[src/rtl/obi_rr_port_arbiter_if.sv]
// Bus bundle for the round-robin OBI port arbiter: requester-side request
// fields, per-requester grant/response strobes and the shared memory port.
interface obi_rr_port_arbiter_if #(
  parameter int unsigned N_REQ = 3,
  parameter int unsigned AW    = 32,
  parameter int unsigned DW    = 32
);
  // requester side
  logic [N_REQ-1:0]        req_i;
  logic [N_REQ*AW-1:0]     addr_i;
  logic [N_REQ-1:0]        we_i;
  logic [N_REQ*DW/8-1:0]   be_i;
  logic [N_REQ*DW-1:0]     wdata_i;
  logic [N_REQ-1:0]        gnt_o;
  logic [N_REQ-1:0]        rvalid_o;
  logic [DW-1:0]           rdata_o;
  logic                    err_o;
  // memory side
  logic                    mem_req_o;
  logic [AW-1:0]           mem_addr_o;
  logic                    mem_we_o;
  logic [DW/8-1:0]         mem_be_o;
  logic [DW-1:0]           mem_wdata_o;
  logic                    mem_gnt_i;
  logic                    mem_rvalid_i;
  logic [DW-1:0]           mem_rdata_i;

  // arbiter view
  modport slave (
    input  req_i, addr_i, we_i, be_i, wdata_i,
    output gnt_o, rvalid_o, rdata_o, err_o,
    output mem_req_o, mem_addr_o, mem_we_o, mem_be_o, mem_wdata_o,
    input  mem_gnt_i, mem_rvalid_i, mem_rdata_i
  );

  // environment view (requesters + memory)
  modport master (
    output req_i, addr_i, we_i, be_i, wdata_i,
    input  gnt_o, rvalid_o, rdata_o, err_o,
    input  mem_req_o, mem_addr_o, mem_we_o, mem_be_o, mem_wdata_o,
    output mem_gnt_i, mem_rvalid_i, mem_rdata_i
  );
endinterface

[src/rtl/obi_rr_port_arbiter.sv]
// Round-robin arbiter sharing one OBI memory port between N_REQ requesters.
// One outstanding transaction; the response is routed back to the granted
// requester, and a missing response is converted into an error after TIMEOUT
// cycles so the bus never hangs.
module obi_rr_port_arbiter #(
  parameter int unsigned N_REQ   = 3,
  parameter int unsigned AW      = 32,
  parameter int unsigned DW      = 32,
  parameter int unsigned TIMEOUT = 255
) (
  input  logic                  clk_in,
  input  logic                  reset,
  obi_rr_port_arbiter_if.slave  bus
);

  localparam int unsigned PW = (N_REQ > 1) ? $clog2(N_REQ) : 1;
  localparam int unsigned TW = (TIMEOUT > 1) ? $clog2(TIMEOUT) : 1;
  localparam int unsigned BW = DW / 8;

  localparam logic [DW-1:0] TMO_DATA = DW'(32'hBADCAB1E);

  localparam logic [1:0] S_IDLE = 2'd0;
  localparam logic [1:0] S_HOLD = 2'd1;
  localparam logic [1:0] S_WAIT = 2'd2;

  logic [1:0]    state;
  logic [PW-1:0] ptr;
  logic [PW-1:0] sel;
  logic [PW-1:0] owner;
  logic [TW-1:0] tmo_cnt;

  logic [AW-1:0] addr_a  [N_REQ];
  logic [BW-1:0] be_a    [N_REQ];
  logic [DW-1:0] wdata_a [N_REQ];

  logic          any_req;
  logic [PW-1:0] win;
  logic [PW-1:0] cand;
  int unsigned   idx;

  logic          active;
  logic [PW-1:0] src;
  logic          in_wait;
  logic          tmo_hit;
  logic          rsp_fire;

  function automatic logic [PW-1:0] next_ptr(input logic [PW-1:0] k);
    if (32'(k) == N_REQ - 1)
      return '0;
    return k + 1'b1;
  endfunction

  for (genvar g = 0; g < N_REQ; g++) begin : g_unpack
    assign addr_a[g]  = bus.addr_i[g*AW +: AW];
    assign be_a[g]    = bus.be_i[g*BW +: BW];
    assign wdata_a[g] = bus.wdata_i[g*DW +: DW];
  end

  // Rotating-priority scan: first asserted request starting at ptr.
  always_comb begin
    any_req = 1'b0;
    win     = '0;
    cand    = '0;
    idx     = 0;
    for (int unsigned i = 0; i < N_REQ; i++) begin
      idx = 32'(ptr) + i;
      if (idx >= N_REQ)
        idx = idx - N_REQ;
      cand = PW'(idx);
      if (!any_req && bus.req_i[cand]) begin
        any_req = 1'b1;
        win     = cand;
      end
    end
  end

  // Request path: live winner in IDLE, locked selection in HOLD.
  always_comb begin
    active = !reset && (((state == S_IDLE) && any_req) || (state == S_HOLD));
    src    = (state == S_HOLD) ? sel : win;

    bus.mem_req_o   = active;
    bus.mem_addr_o  = '0;
    bus.mem_we_o    = 1'b0;
    bus.mem_be_o    = '0;
    bus.mem_wdata_o = '0;
    bus.gnt_o       = '0;
    if (active) begin
      bus.mem_addr_o  = addr_a[src];
      bus.mem_we_o    = bus.we_i[src];
      bus.mem_be_o    = be_a[src];
      bus.mem_wdata_o = wdata_a[src];
      bus.gnt_o[src]  = bus.mem_gnt_i;
    end
  end

  // Response path: pass-through of the memory response, or a synthesized
  // error when the wait budget runs out (a real response takes precedence).
  always_comb begin
    in_wait  = !reset && (state == S_WAIT);
    tmo_hit  = (TIMEOUT != 0) && (tmo_cnt == TW'(TIMEOUT - 1));
    rsp_fire = in_wait && (bus.mem_rvalid_i || tmo_hit);

    bus.rvalid_o = '0;
    bus.rdata_o  = '0;
    bus.err_o    = 1'b0;
    if (rsp_fire) begin
      bus.rvalid_o[owner] = 1'b1;
      if (bus.mem_rvalid_i) begin
        bus.rdata_o = bus.mem_rdata_i;
      end else begin
        bus.rdata_o = TMO_DATA;
        bus.err_o   = 1'b1;
      end
    end
  end

  // Transaction sequencing, pointer rotation and timeout counting.
  always_ff @(posedge clk_in) begin
    if (reset) begin
      state   <= S_IDLE;
      ptr     <= '0;
      sel     <= '0;
      owner   <= '0;
      tmo_cnt <= '0;
    end else begin
      case (state)
        S_IDLE: begin
          if (any_req) begin
            if (bus.mem_gnt_i) begin
              owner   <= win;
              ptr     <= next_ptr(win);
              tmo_cnt <= '0;
              state   <= S_WAIT;
            end else begin
              sel   <= win;
              state <= S_HOLD;
            end
          end
        end
        S_HOLD: begin
          if (bus.mem_gnt_i) begin
            owner   <= sel;
            ptr     <= next_ptr(sel);
            tmo_cnt <= '0;
            state   <= S_WAIT;
          end
        end
        S_WAIT: begin
          if (rsp_fire) begin
            tmo_cnt <= '0;
            state   <= S_IDLE;
          end else begin
            tmo_cnt <= tmo_cnt + 1'b1;
          end
        end
        default: begin
          state <= S_IDLE;
        end
      endcase
    end
  end

endmodule

[src/flat_wrapper.sv]
// flat-port wrapper written by rule: the top's interface ports become plain ports
module obi_rr_port_arbiter_flat 
#(
  parameter int unsigned N_REQ   = 3,
  parameter int unsigned AW      = 32,
  parameter int unsigned DW      = 32,
  parameter int unsigned TIMEOUT = 255
)
  (clk_in, reset, bus_req_i, bus_addr_i, bus_we_i, bus_be_i, bus_wdata_i, bus_gnt_o, bus_rvalid_o, bus_rdata_o, bus_err_o, bus_mem_req_o, bus_mem_addr_o, bus_mem_we_o, bus_mem_be_o, bus_mem_wdata_o, bus_mem_gnt_i, bus_mem_rvalid_i, bus_mem_rdata_i);
  obi_rr_port_arbiter_if #(.N_REQ(N_REQ), .AW(AW), .DW(DW)) bus_i ();
  input  logic clk_in;
  input  logic reset;
  input wire logic [$bits(bus_i.req_i)-1:0] bus_req_i;
  input wire logic [$bits(bus_i.addr_i)-1:0] bus_addr_i;
  input wire logic [$bits(bus_i.we_i)-1:0] bus_we_i;
  input wire logic [$bits(bus_i.be_i)-1:0] bus_be_i;
  input wire logic [$bits(bus_i.wdata_i)-1:0] bus_wdata_i;
  output wire logic [$bits(bus_i.gnt_o)-1:0] bus_gnt_o;
  output wire logic [$bits(bus_i.rvalid_o)-1:0] bus_rvalid_o;
  output wire logic [$bits(bus_i.rdata_o)-1:0] bus_rdata_o;
  output wire logic [$bits(bus_i.err_o)-1:0] bus_err_o;
  output wire logic [$bits(bus_i.mem_req_o)-1:0] bus_mem_req_o;
  output wire logic [$bits(bus_i.mem_addr_o)-1:0] bus_mem_addr_o;
  output wire logic [$bits(bus_i.mem_we_o)-1:0] bus_mem_we_o;
  output wire logic [$bits(bus_i.mem_be_o)-1:0] bus_mem_be_o;
  output wire logic [$bits(bus_i.mem_wdata_o)-1:0] bus_mem_wdata_o;
  input wire logic [$bits(bus_i.mem_gnt_i)-1:0] bus_mem_gnt_i;
  input wire logic [$bits(bus_i.mem_rvalid_i)-1:0] bus_mem_rvalid_i;
  input wire logic [$bits(bus_i.mem_rdata_i)-1:0] bus_mem_rdata_i;
  assign bus_i.req_i = bus_req_i;
  assign bus_i.addr_i = bus_addr_i;
  assign bus_i.we_i = bus_we_i;
  assign bus_i.be_i = bus_be_i;
  assign bus_i.wdata_i = bus_wdata_i;
  assign bus_gnt_o = bus_i.gnt_o;
  assign bus_rvalid_o = bus_i.rvalid_o;
  assign bus_rdata_o = bus_i.rdata_o;
  assign bus_err_o = bus_i.err_o;
  assign bus_mem_req_o = bus_i.mem_req_o;
  assign bus_mem_addr_o = bus_i.mem_addr_o;
  assign bus_mem_we_o = bus_i.mem_we_o;
  assign bus_mem_be_o = bus_i.mem_be_o;
  assign bus_mem_wdata_o = bus_i.mem_wdata_o;
  assign bus_i.mem_gnt_i = bus_mem_gnt_i;
  assign bus_i.mem_rvalid_i = bus_mem_rvalid_i;
  assign bus_i.mem_rdata_i = bus_mem_rdata_i;
  obi_rr_port_arbiter #(.N_REQ(N_REQ), .AW(AW), .DW(DW), .TIMEOUT(TIMEOUT)) u_core (.clk_in(clk_in), .reset(reset), .bus(bus_i));
endmodule
[config.mk]
export PLATFORM = asap7
export DESIGN_NAME = obi_rr_port_arbiter_flat
export DESIGN_NICKNAME = d
export VERILOG_FILES = /design/src/rtl/obi_rr_port_arbiter_if.sv /design/src/rtl/obi_rr_port_arbiter.sv /design/src/flat_wrapper.sv
export SDC_FILE = /design/constraint.sdc
export NUM_CORES = 1
export LEC_CHECK = 0
export BUFFER_PORTS_ARGS = -buffer_cell BUFx2_ASAP7_75t_R
export CORE_UTILIZATION = 41
export CORNER = BC
export CTS_CLUSTER_DIAMETER = 40
export DETAILED_ROUTE_END_ITERATION = 10
export PLACE_DENSITY_LB_ADDON = 0.05
export RECOVER_POWER = 25
export SLEW_MARGIN = 10
export SYNTH_ARGS = -nofsm -noshare
export SYNTH_HDL_FRONTEND = slang
export SYNTH_SLANG_ARGS = --single-unit
[constraint.sdc]
# times in ps, capacitances in fF
create_clock -name clk_in -period 425 [get_ports clk_in]
set_input_delay 42.5 -clock clk_in [delete_from_list [all_inputs] [get_ports clk_in]]
set_output_delay 42.5 -clock clk_in [all_outputs]
set_load 5 [all_outputs]
Word level (Yosys, flattened, before mapping)

Index checks and enable logic that the tools add are counted.

Register bits after elaboration: 16

Add/subtract/negate cells: 8
Magnitude comparators: 11
Eq/ne operators: 9
Muxes and demuxes: 71
Bitwise logic cells: 3
Reduce and logical (&&, ||, !) cells: 20

Operator list:

| operator                                                                             | number |
|---|---|
| 32-bit two-way mux                                                                   | 8 |
| 32-bit binary-select mux with 2-bit select                                           | 2 |
| 2-bit two-way mux                                                                    | 21 |
| 8-bit two-way mux                                                                    | 3 |
| 8-bit case mux with 3 select lines                                                   | 1 |
| 1-bit two-way mux                                                                    | 21 |
| 2-bit by 3-bit less-than comparator with 1-bit output (second input constant)        | 5 |
| 4-bit two-way mux                                                                    | 3 |
| 8-bit by 1-bit adder with 8-bit output (second input constant)                       | 1 |
| 1-bit binary-select mux with 2-bit select                                            | 4 |
| 4-bit binary-select mux with 2-bit select                                            | 1 |
| 8-bit equality test (second input constant)                                          | 1 |
| 1-bit logical AND                                                                    | 8 |
| 2-bit case mux with 2 select lines                                                   | 2 |
| 2-bit equality test (second input constant)                                          | 3 |
| 3-bit by 2-bit greater-or-equal comparator with 1-bit output (second input constant) | 2 |
| 3-bit two-way mux                                                                    | 2 |
| 2-bit case mux with 3 select lines                                                   | 1 |
| 3-bit AND reduction                                                                  | 2 |
| 2-bit subtractor (second input constant)                                             | 3 |
| 2-bit by 1-bit adder with 2-bit output (second input constant)                       | 2 |
| 1-bit demux with 2-bit select                                                        | 2 |
| 2-bit by 1-bit greater-or-equal comparator with 1-bit output (second input constant) | 2 |
| 2-bit by 1-bit inequality test with 1-bit output (second input constant)             | 2 |
| 16 further kinds                                                                     | 20 |

Longest topological paths before layout

Gate-level depths: netlist of the first run.

Depth in word-level cells: 21
Mapped depth: 7

Least setup slack after synthesis of the first run

OpenSTA, ideal clock, no wires.

Path kind: register to output
Start: reg u_core.state[1]
End: out bus_mem_wdata_o[17]
Arrival: 209.5 ps
Required time: 382.5 ps
Setup slack: 173.0 ps
Stages on the path, launching flop included: 8
Buffers on the path: 2
Cell sequence: DFFHQNx1 INVx3 OR3x2 BUFx3 BUFx3 OA211x2 AO21x1 AO32x1

Cells in the longest elaborated chain, start to end: 7

Ends and longest elaborated chain:

| item                                                  | RTL line                                             | RTL |
|---|---|---|
| start, declared                                       | obi_rr_port_arbiter.sv:26                            | `logic [1:0] state;` |
| start signal, assigned                                | obi_rr_port_arbiter.sv:121                           | `state <= S_IDLE;` |
| start signal, assigned                                | obi_rr_port_arbiter.sv:134                           | `state <= S_WAIT;` |
| start signal, assigned                                | obi_rr_port_arbiter.sv:137                           | `state <= S_HOLD;` |
| 2-bit by 1-bit equality test with 1-bit output        | obi_rr_port_arbiter.sv:79, obi_rr_port_arbiter.sv:80 |  |
| 2-bit two-way mux                                     | obi_rr_port_arbiter.sv:80                            | `src = (state == S_HOLD) ? sel : win;` |
| 2-bit NOT with 3-bit output (not written as such)     | obi_rr_port_arbiter.sv:92                            | `bus.mem_wdata_o = wdata_a[src];` |
| 32-bit binary-select mux with 2-bit select            | obi_rr_port_arbiter.sv:92                            |  |
| 32-bit two-way mux (not written as such) (2 in a row) | obi_rr_port_arbiter.sv:92                            |  |
| 32-bit two-way mux (*)                                | obi_rr_port_arbiter.sv:88                            | `if (active) begin` |
| end, declared                                         | flat_wrapper.sv:26                                   | `output wire logic [$bits(bus_i.mem_wdata_o)-1:0] bus_mem_wdata_o;` |

Every way passes the cells marked *; elsewhere a longest branch is shown, timed or not. The select of a mux whose other input is x is not followed.

Worst setup path in the final report of the first run

Start: reg u_core.state[0]
End: out bus_mem_wdata_o[21]

The elaborated chain is that of the path after synthesis.

==> results_dict.tcl, run 1 <==
set metrics [dict create \
    coreArea_um2 107 \
    arrival_ps 323 \
    mappedNetlistArea_um2 44.8 \
    htree_num_levels 1 \
    hold_violations 0 \
    timing.critical_path.required_ps 383 \
    setup_viol_count_final 0 \
    globalRouteTotalUtil 0.145 \
    place_congestion 0.601 \
    unrepaired_setup_endpoints_after_global_routing "no" \
    top_level_ports 355 \
    power_density_nw_per_um2 5590 \
    area_of_the_die_um2 155 \
    cts_setup_buffers 0 \
    cts-buffers-inserted 3 \
    cp_slowest_cell "AND3x1_ASAP7_75t_R" \
    routed_via_density 7.76 \
    clock_tree.root_cell "BUFx2_ASAP7_75t_R" \
    cts_tree "done" \
    slew_violations 0 \
    cts_repair_resize_count 0 \
    cp_max_fo 40 \
    routed_length_per_placed_instance_um 2.47 \
    clkTransAtPathRegs_ps 21 \
    utilization 0.647 \
    setup.worst_path.end_class "primary output" \
    timing.slew.headroom 0.456 \
    crit_buf_inv 3 \
    worst_pin_slew_ps 174 \
    synth.net_count 668 \
    synth_cell_types 28 \
    postSynth.topFlopCell "DFFHQNx1_ASAP7_75t_R" \
    grt_pass1_wl_mm 2.92 \
    worstSkewPairLatency_ps 33 \
    finalWorstSetupSlack_ps 59.9 \
    synth_cells 422 \
    layout_common_cells "358 x BUFx2_ASAP7_75t_R, 77 x AO21x1_ASAP7_75t_R, 76 x AO32x1_ASAP7_75t_R, 72 x OA211x2_ASAP7_75t_R" \
    start_util 0.419 \
    antenna_cells 0 \
    drive_above_1_share 0.666 \
    drt_iter0_markers 332 \
    destination_of_the_worst_register_to_register_timing_path "u_core.ptr[0]" \
    max_freq_mhz 2740 \
    total_leakage_power_nw 41.3 \
    place_worst_setup_slack_ps 115 \
    setup.worst_path.end "bus_mem_wdata_o[21]" \
    wl_mm 2.00 \
    num_vias 6280 \
    instance_count_after_placement_with_tap_cells_included 805 \
    final_net_count 980 \
    most_common_library_cell_in_the_layout_ignoring_fill_and_taps "BUFx2_ASAP7_75t_R" \
    critical_path_depth 6 \
    area_growth_pct 54.6 \
    critPathMaxStageDelay_ps 72 \
    yosysSeqAreaShare 0.104 \
    globalRoute.totalOverflow 0 \
    setup_tns_ps 0 \
    sinks_on_the_clock_net 16 \
    ys_async_sr_fraction 0 \
    fin_worst_hold_slack_ps 28.5 \
    post_route_non_filler_standard_cell_count 809 \
    timing.hold.worst.class "input pin to flip-flop" \
    synth_warnings 1 \
    cell_chain_of_the_critical_path "INVx1 > AO221x1 > AND3x1 > BUFx6f > AO32x1 > BUFx2" \
    outcome "complete, no violations" \
    reg2regPathDepth 5 \
    dp_hpwl_mm 1.58 \
    die_height_um 12.5 \
    yosys_register_bits 16 \
    tritonroute_pass_1_iters 4 \
    worst_clock_skew_ps 2.18 \
    per_instance_average_area_after_synthesis_um2 0.106 \
    power.ir.vdd_worst_mv 2.04 \
    final_period_minus_worst_setup_slack_ps 365 \
    clk_path_buf_depth 2 \
    antenna_violating_nets_post_route 0 \
    r2r_setup_slack_ps 171 \
    grt_pass1_vias 5827 \
    critPathKind "flip-flop to primary output" \
    critPathLaunch "u_core.state[0]" \
    cts_hold_buffers 0 \
    r2r-start "u_core.state[1]" \
    finalCritPeriodShare 0.859 \
    cpLargestDelayFamily "buffers and inverters" \
    max_cap_violations 0 \
    nFillCells 615 \
    die_width_um 12.5 \
    worst_setup_path_start_kind "flip-flop" \
    post-route-drc-count 0 \
    placement.io_buffers 354 \
    num_rows 38 \
    largest_net_degree_at_the_start_of_global_routing 72 \
]
==> worst register-to-register path: cells and delay by family (launching register included) <==
family | cells | stage delay [ps]
AND/OR/NAND/NOR | 1 | 65
buffers and inverters | 2 | 92
flip-flops | 1 | 53
AO/OA/AOI/OAI | 2 | 39
==> final cells by class <==
cell class | count | area (µm²) | area share
clock buffers | 4 | 0.335 | 0.00484
inverters | 21 | 0.919 | 0.0133
multi-input cells | 327 | 34.3 | 0.495
flip-flops and latches | 16 | 4.67 | 0.0674
well taps | 76 | 2.22 | 0.0320
repair buffers | 365 | 26.8 | 0.387
==> through the flow <==
step	total power, mW	instance area [µm²]
after detailed placement	0.353	68.9
after global placement	0.352	68.9
after floorplan	0.270	44.8
final	0.387	69.2
after global routing	0.398	69.2
after CTS	0.386	69.3
==> layer usage <==
metal | part of all wire | global-route usage | vias to the layer above | wire (µm)
M4 | 0.18 | 0.0842 | 208 | 359
M1 | - | - | 2343 | -
M7 | 0 | 0 | - | 0
M2 | 0.29 | 0.285 | 3069 | 575
M3 | 0.42 | 0.263 | 660 | 839
M6 | 0 | 0 | 0 | 0
M5 | 0.11 | 0.0849 | 0 | 223
==> state kept, by name, indices dropped and copies added, names as in the netlist <==
signal          flops
u_core.owner        2
u_core.state        2
u_core.tmo_cnt      8
u_core.ptr          2
u_core.sel          2
==> how the worst min path moves through the flow <==
stage / start / to / slack [ps] / cells past startpoint
after floorplan: u_core.ptr[1] / u_core.ptr[1] / 49 / 2
after global placement: u_core.ptr[1] / u_core.ptr[1] / 50 / 2
after detailed placement: u_core.ptr[1] / u_core.ptr[1] / 51 / 2
after CTS: reset / u_core.tmo_cnt[2] / 29 / 2
after global routing: reset / u_core.owner[1] / 29 / 2
final: reset / u_core.tmo_cnt[0] / 28 / 2
==> power breakdown <==
group	internal, mW	switching [mW]
combinational	0.141	0.147
clock	0.0152	0.0193
sequential	0.0602	0.00340
total	0.217	0.170
==> kinds of logic after synthesis <==
family,Yosys count,synth area share
simple gates,66,0.137
flops,16,0.104
buf+inv,79,0.131
compound gates,261,0.629
==> synthesized netlist by cell type, types with 2 or more instances <==
| master | number | area share |
|---|---|---|
| OR5x1_ASAP7_75t_R | 3 | 0.0078 |
| OR4x1_ASAP7_75t_R | 5 | 0.011 |
| AND3x1_ASAP7_75t_R | 8 | 0.016 |
| OA211x2_ASAP7_75t_R | 72 | 0.19 |
| AO221x1_ASAP7_75t_R | 2 | 0.0065 |
| AND4x1_ASAP7_75t_R | 2 | 0.0046 |
| BUFx2_ASAP7_75t_R | 45 | 0.073 |
| OR3x1_ASAP7_75t_R | 8 | 0.016 |
| DFFHQNx1_ASAP7_75t_R | 16 | 0.10 |
| OA21x2_ASAP7_75t_R | 21 | 0.048 |
| AOI21x1_ASAP7_75t_R | 8 | 0.021 |
| AND2x2_ASAP7_75t_R | 21 | 0.041 |
| BUFx6f_ASAP7_75t_R | 8 | 0.026 |
| INVx1_ASAP7_75t_R | 19 | 0.019 |
| AO32x1_ASAP7_75t_R | 76 | 0.20 |
| NAND2x1_ASAP7_75t_R | 11 | 0.021 |
| AOI211x1_ASAP7_75t_R | 3 | 0.012 |
| NOR2x1_ASAP7_75t_R | 2 | 0.0039 |
| BUFx3_ASAP7_75t_R | 5 | 0.0098 |
| OR2x2_ASAP7_75t_R | 3 | 0.0059 |
| AO21x1_ASAP7_75t_R | 77 | 0.15 |
Power figures use the tool's default switching activity.
==> inputs of run 2 (changes only) <==
CORE_UTILIZATION = 42   (was 41)
==> run 2 against run 1 <==
Cell count fell by 0.62%. Utilization rose by 2.4 points. Combinational power barely moved. Wire length rose by 2.9%. Non-clock buffer count fell by 2. First-iteration DRC count rose by 5.1%. Power fell by 1.7%. Largest power group unchanged. Highest routed layer unchanged.
==> results_dict.tcl, run 2 (synthesis gave the netlist of run 1 again) <==
set metrics [dict create \
    outcome "complete, no violations" \
    worst_clock_skew_ps 2.07 \
    routed_length_per_placed_instance_um 2.56 \
    post-route-drc-count 0 \
    power_density_nw_per_um2 5520 \
    worst_pin_slew_ps 151 \
    htree_num_levels 1 \
    grt_pass1_wl_mm 3.01 \
    drive_above_1_share 0.664 \
    coreArea_um2 102 \
    timing.critical_path.required_ps 383 \
    clk_path_buf_depth 2 \
    cts-buffers-inserted 3 \
    destination_of_the_worst_register_to_register_timing_path "u_core.owner[0]" \
    final_net_count 978 \
    max_freq_mhz 2710 \
    cts_repair_resize_count 0 \
    routed_via_density 7.91 \
    place_congestion 0.597 \
    nFillCells 637 \
    total_leakage_power_nw 41.0 \
    wl_mm 2.06 \
    r2r-start "u_core.ptr[0]" \
    instance_count_after_placement_with_tap_cells_included 801 \
    setup_tns_ps 0 \
    worstSkewPairLatency_ps 33 \
    arrival_ps 327 \
    antenna_cells 0 \
    r2r_setup_slack_ps 171 \
    sinks_on_the_clock_net 16 \
    clkTransAtPathRegs_ps 21 \
    setup_viol_count_final 0 \
    timing.hold.worst.class "input pin to flip-flop" \
    layout_common_cells "359 x BUFx2_ASAP7_75t_R, 77 x AO21x1_ASAP7_75t_R, 76 x AO32x1_ASAP7_75t_R, 72 x OA211x2_ASAP7_75t_R" \
    setup.worst_path.end_class "primary output" \
    reg2regPathDepth 5 \
    num_vias 6356 \
    most_common_library_cell_in_the_layout_ignoring_fill_and_taps "BUFx2_ASAP7_75t_R" \
    post_route_non_filler_standard_cell_count 804 \
    globalRouteTotalUtil 0.152 \
    clock_tree.root_cell "BUFx2_ASAP7_75t_R" \
    critPathKind "flip-flop to primary output" \
    largest_reg_flops 8 \
    tritonroute_pass_1_iters 4 \
    timing.hold.worst_path_depth 2 \
    placement.io_buffers 354 \
    worst_hold_startpoint "reset" \
    antenna_violating_nets_post_route 0 \
    cp_max_fo 69 \
    top_level_ports 355 \
    dp_hpwl_mm 1.62 \
    hold_end "u_core.tmo_cnt[0]" \
    timing.slew.headroom 0.528 \
    max_cap_violations 0 \
    die_height_um 12.3 \
    unrepaired_setup_endpoints_after_global_routing "no" \
    overall_power_of_the_completed_layout_mw 0.380 \
    cts_tree "done" \
    worst_setup_path_start_kind "flip-flop" \
    regMostFlops "u_core.tmo_cnt" \
    globalRoute.totalOverflow 0 \
    num_rows 37 \
    drt_iter0_markers 349 \
    finalCritPeriodShare 0.870 \
    start_util 0.437 \
    final_period_minus_worst_setup_slack_ps 370 \
    grt_pass1_vias 5857 \
    hold_violations 0 \
    slew_violations 0 \
    die_width_um 12.3 \
    area_of_the_die_um2 152 \
    area_growth_pct 53.6 \
    power.ir.vdd_worst_mv 1.87 \
    largest_net_degree_at_the_start_of_global_routing 72 \
    cts_setup_buffers 0 \
    cts_hold_buffers 0 \
]
run 2: changes by cell type in the layout (fill, tap and decap cells not counted):
cell | previous run | this run
BUFx2_ASAP7_75t_R | 358 | 359
BUFx4f_ASAP7_75t_R | 1 | 0
BUFx6f_ASAP7_75t_R | 1 | 0
BUFx3_ASAP7_75t_R | 9 | 7
run 2: worst max path at each step:
stage,from,end,slack [ps],depth (start not counted)
floorplan,u_core.state[1],bus_mem_wdata_o[17],173,7
global placement,bus_req_i[0],bus_mem_wdata_o[1],95,8
detailed placement,bus_req_i[0],bus_mem_wdata_o[31],92,8
CTS,u_core.ptr[0],bus_mem_addr_o[26],68,7
global route,u_core.ptr[0],bus_mem_wdata_o[2],49,7
finish,u_core.state[1],bus_mem_we_o,55,7
run 2: report_power, final:
group	internal (mW)	total [mW]	switching (mW)	leakage (nW)
registers	0.0602	0.0637	0.00347	2.62
clock network	0.00967	0.0281	0.0185	0.130
logic	0.140	0.288	0.148	38.2
run 2: through the flow:
step / worst slack [ps] / utilization / hold slack, ps / instance area, µm²
5_1_grt: 48.6 / 0.671 / 29.5 / 68.8
3_5_place_dp: 92.3 / 0.670 / 52.0 / 68.7
4_1_cts: 68.4 / 0.672 / 29.6 / 68.9
2_1_floorplan: 173 / - / 48.9 / 44.8
3_3_place_gp: 95.1 / 0.670 / 50.4 / 68.7
6_report: 55.4 / 0.671 / 29.0 / 68.8
run 2: area by class of cell:
class                   count  area (µm²)  area share
multi-input cells         327        34.3       0.498
flip-flops and latches     16        4.67      0.0678
clock buffers               3       0.219     0.00318
well taps                  74        2.16      0.0314
repair buffers            363        26.6       0.386
inverters                  21       0.919      0.0134
run 2: metal layers:
layer  wire [µm]  GRT usage  vias to the layer above
M7             0          0                        -
M3           850      0.276                      730
M1             -          -                     2338
M5           230     0.0883                        0
M2           596      0.300                     3070
M6             0          0                        0
M4           378     0.0915                      218
run 2: critical path: stages, from the launching register on:
cell and delay, ps:
DFFHQNx1_ASAP7_75t_R 54, INVx1_ASAP7_75t_R 29, OR3x2_ASAP7_75t_R 34, BUFx3_ASAP7_75t_R 29, OA211x2_ASAP7_75t_R 56, AO21x1_ASAP7_75t_R 16, AO32x1_ASAP7_75t_R 22, BUFx2_ASAP7_75t_R 21
==> inputs of run 3 (changes only) <==
==> constraint.sdc (replaced) <==
# times in ps, capacitances in fF
create_clock -name clk_in -period 425 [get_ports clk_in]
set_input_delay 85 -clock clk_in [delete_from_list [all_inputs] [get_ports clk_in]]
set_output_delay 85 -clock clk_in [all_outputs]
set_load 5 [all_outputs]
==> run 3 against run 2 <==
First-iteration DRC count fell by 14%. Utilization rose by 0.47 points. Cell count rose by 0.62%. Via count rose by 1.9%. Register-to-register slack improved by 12 ps. Setup slack got worse by 29 ps. Clock power rose by 24%. Sequential power barely moved. Fmax fell by 7.2%. Largest cell class unchanged.
==> results_dict.tcl, run 3 (synthesis gave the netlist of run 1 again) <==
set metrics [dict create \
    placement.io_buffers 354 \
    timing.critical_path.required_ps 340 \
    cts_hold_buffers 0 \
    cp_max_fo 50 \
    power.share.combinational 0.746 \
    cts_setup_buffers 0 \
    routed_length_per_placed_instance_um 2.55 \
    hold_violations 0 \
    power_density_nw_per_um2 5610 \
    worst_pin_slew_ps 154 \
    drt_iter0_markers 300 \
    multi_input_area_um2 34.3 \
    setup.worst_path.end_class "primary output" \
    finalCritPeriodShare 0.937 \
    slew_violations 0 \
    worst_setup_path_start_kind "input pin" \
    sinks_on_the_clock_net 16 \
    timing.hold.worst.class "flip-flop to flip-flop" \
    clk_pwr_share 0.090 \
    area_growth_pct 54.7 \
    nFillCells 639 \
    cts_tree "done" \
    outcome "complete, no violations" \
    wl_mm 2.07 \
    largest_net_degree_at_the_start_of_global_routing 72 \
    clkTransAtPathRegs_ps 22 \
    timing.slew.headroom 0.518 \
    power.ir.vdd_worst_mv 1.71 \
    die_width_um 12.3 \
    critPathKind "input pin to primary output" \
    most_common_library_cell_in_the_layout_ignoring_fill_and_taps "BUFx2_ASAP7_75t_R" \
    antenna_cells 0 \
    clock_tree.root_cell "BUFx2_ASAP7_75t_R" \
    area_of_the_die_um2 152 \
    num_vias 6476 \
    antenna_violating_nets_post_route 0 \
    globalRouteTotalUtil 0.151 \
    drive_above_1_share 0.669 \
    fin_worst_hold_slack_ps 52.5 \
    worst_clock_skew_ps 2.29 \
    largest_reg_flops 8 \
    final_net_count 982 \
    grt_pass1_vias 5895 \
    arrival_ps 313 \
    max_freq_mhz 2510 \
    die_height_um 12.3 \
    coreArea_um2 102 \
    setup_viol_count_final 0 \
    final_area_um2 69.3 \
    power.switching_fraction 0.443 \
    htree_num_levels 1 \
    area.sequential_um2 4.67 \
    dp_hpwl_mm 1.63 \
    worstSkewPairLatency_ps 33 \
    post-route-drc-count 0 \
    p_sw_mw 0.172 \
    start_util 0.437 \
    grt_pass1_wl_mm 3.01 \
    layout_common_cells "361 x BUFx2_ASAP7_75t_R, 77 x AO21x1_ASAP7_75t_R, 76 x AO32x1_ASAP7_75t_R, 72 x OA211x2_ASAP7_75t_R" \
    final_period_minus_worst_setup_slack_ps 398 \
    place_congestion 0.582 \
    p_seq_frac 0.164 \
    tritonroute_pass_1_iters 4 \
    cts_repair_resize_count 0 \
    num_rows 37 \
    cts-buffers-inserted 3 \
    routed_via_density 8.00 \
    cell_internal_power_dissipation_mw 0.217 \
    globalRoute.totalOverflow 0 \
    top_level_ports 355 \
    total_leakage_power_nw 41.3 \
    place_area_um2 69.0 \
    max_cap_violations 0 \
    unrepaired_setup_endpoints_after_global_routing "no" \
    setup_tns_ps 0 \
    clk_path_buf_depth 2 \
    regMostFlops "u_core.tmo_cnt" \
    utilization 0.676 \
]
-- run 3: cell count changes in the layout (fill, tap and decap cells not counted) --
cell / before / now
INVx3_ASAP7_75t_R: 0 / 1
BUFx2_ASAP7_75t_R: 359 / 361
BUFx3_ASAP7_75t_R: 7 / 9
BUFx4f_ASAP7_75t_R: 0 / 1
INVx2_ASAP7_75t_R: 0 / 1
INVx1_ASAP7_75t_R: 21 / 19
-- run 3: area by class of cell --
cell class | instances | area share
tap | 74 | 0.0311
sequential | 16 | 0.0673
clock buffer | 4 | 0.00484
multi-input combinational | 327 | 0.495
timing repair buffer | 367 | 0.388
inverter | 21 | 0.0139
-- run 3: metrics by stage --
stage | total power, mW | cells | worst slack (ps)
detailed placement | 0.354 | 805 | 52.3
finish | 0.389 | 809 | 26.7
global placement | 0.352 | 805 | 55.1
floorplan | 0.270 | 422 | 95.6
CTS | 0.387 | 809 | 39.7
global route | 0.399 | 809 | 21.5
-- run 3: per-layer routing --
metal / global-route usage / wire (µm) / vias up
M1: - / - / 2347
M2: 0.310 / 599 / 3123
M3: 0.274 / 855 / 792
M4: 0.0844 / 392 / 212
M5: 0.0815 / 220 / 2
M6: 0 / 0 / 0
M7: 0 / 0 / -
-- run 3: worst max-delay path, stage by stage --
cell	delay (ps)
BUFx2_ASAP7_75t_R	15
AO21x1_ASAP7_75t_R	16
AO221x1_ASAP7_75t_R	25
BUFx2_ASAP7_75t_R	50
OA211x2_ASAP7_75t_R	44
AO21x1_ASAP7_75t_R	16
AO32x1_ASAP7_75t_R	24
BUFx2_ASAP7_75t_R	21
-- run 3: power groups by stage --
| stage | Clock (mW) | Sequential [mW] | Combinational [mW] |
|---|---|---|---|
| after floorplan | 0 | 0.0649 | 0.205 |
| after global placement | 0 | 0.0659 | 0.286 |
| after detailed placement | 0 | 0.0660 | 0.288 |
| after CTS | 0.0350 | 0.0638 | 0.289 |
| after global routing | 0.0364 | 0.0640 | 0.299 |
| final | 0.0349 | 0.0638 | 0.290 |
-- run 3: worst paths after layout --
path | startpoint | to | slack (ps) | cells after the start
setup / recovery | bus_req_i[0] | bus_mem_addr_o[14] | 27 | 8
setup reg to reg | u_core.state[1] | u_core.owner[0] | 183 | 5
hold reg to reg | u_core.ptr[1] | u_core.ptr[1] | 53 | 2
hold / removal | u_core.ptr[1] | u_core.ptr[1] | 53 | 2
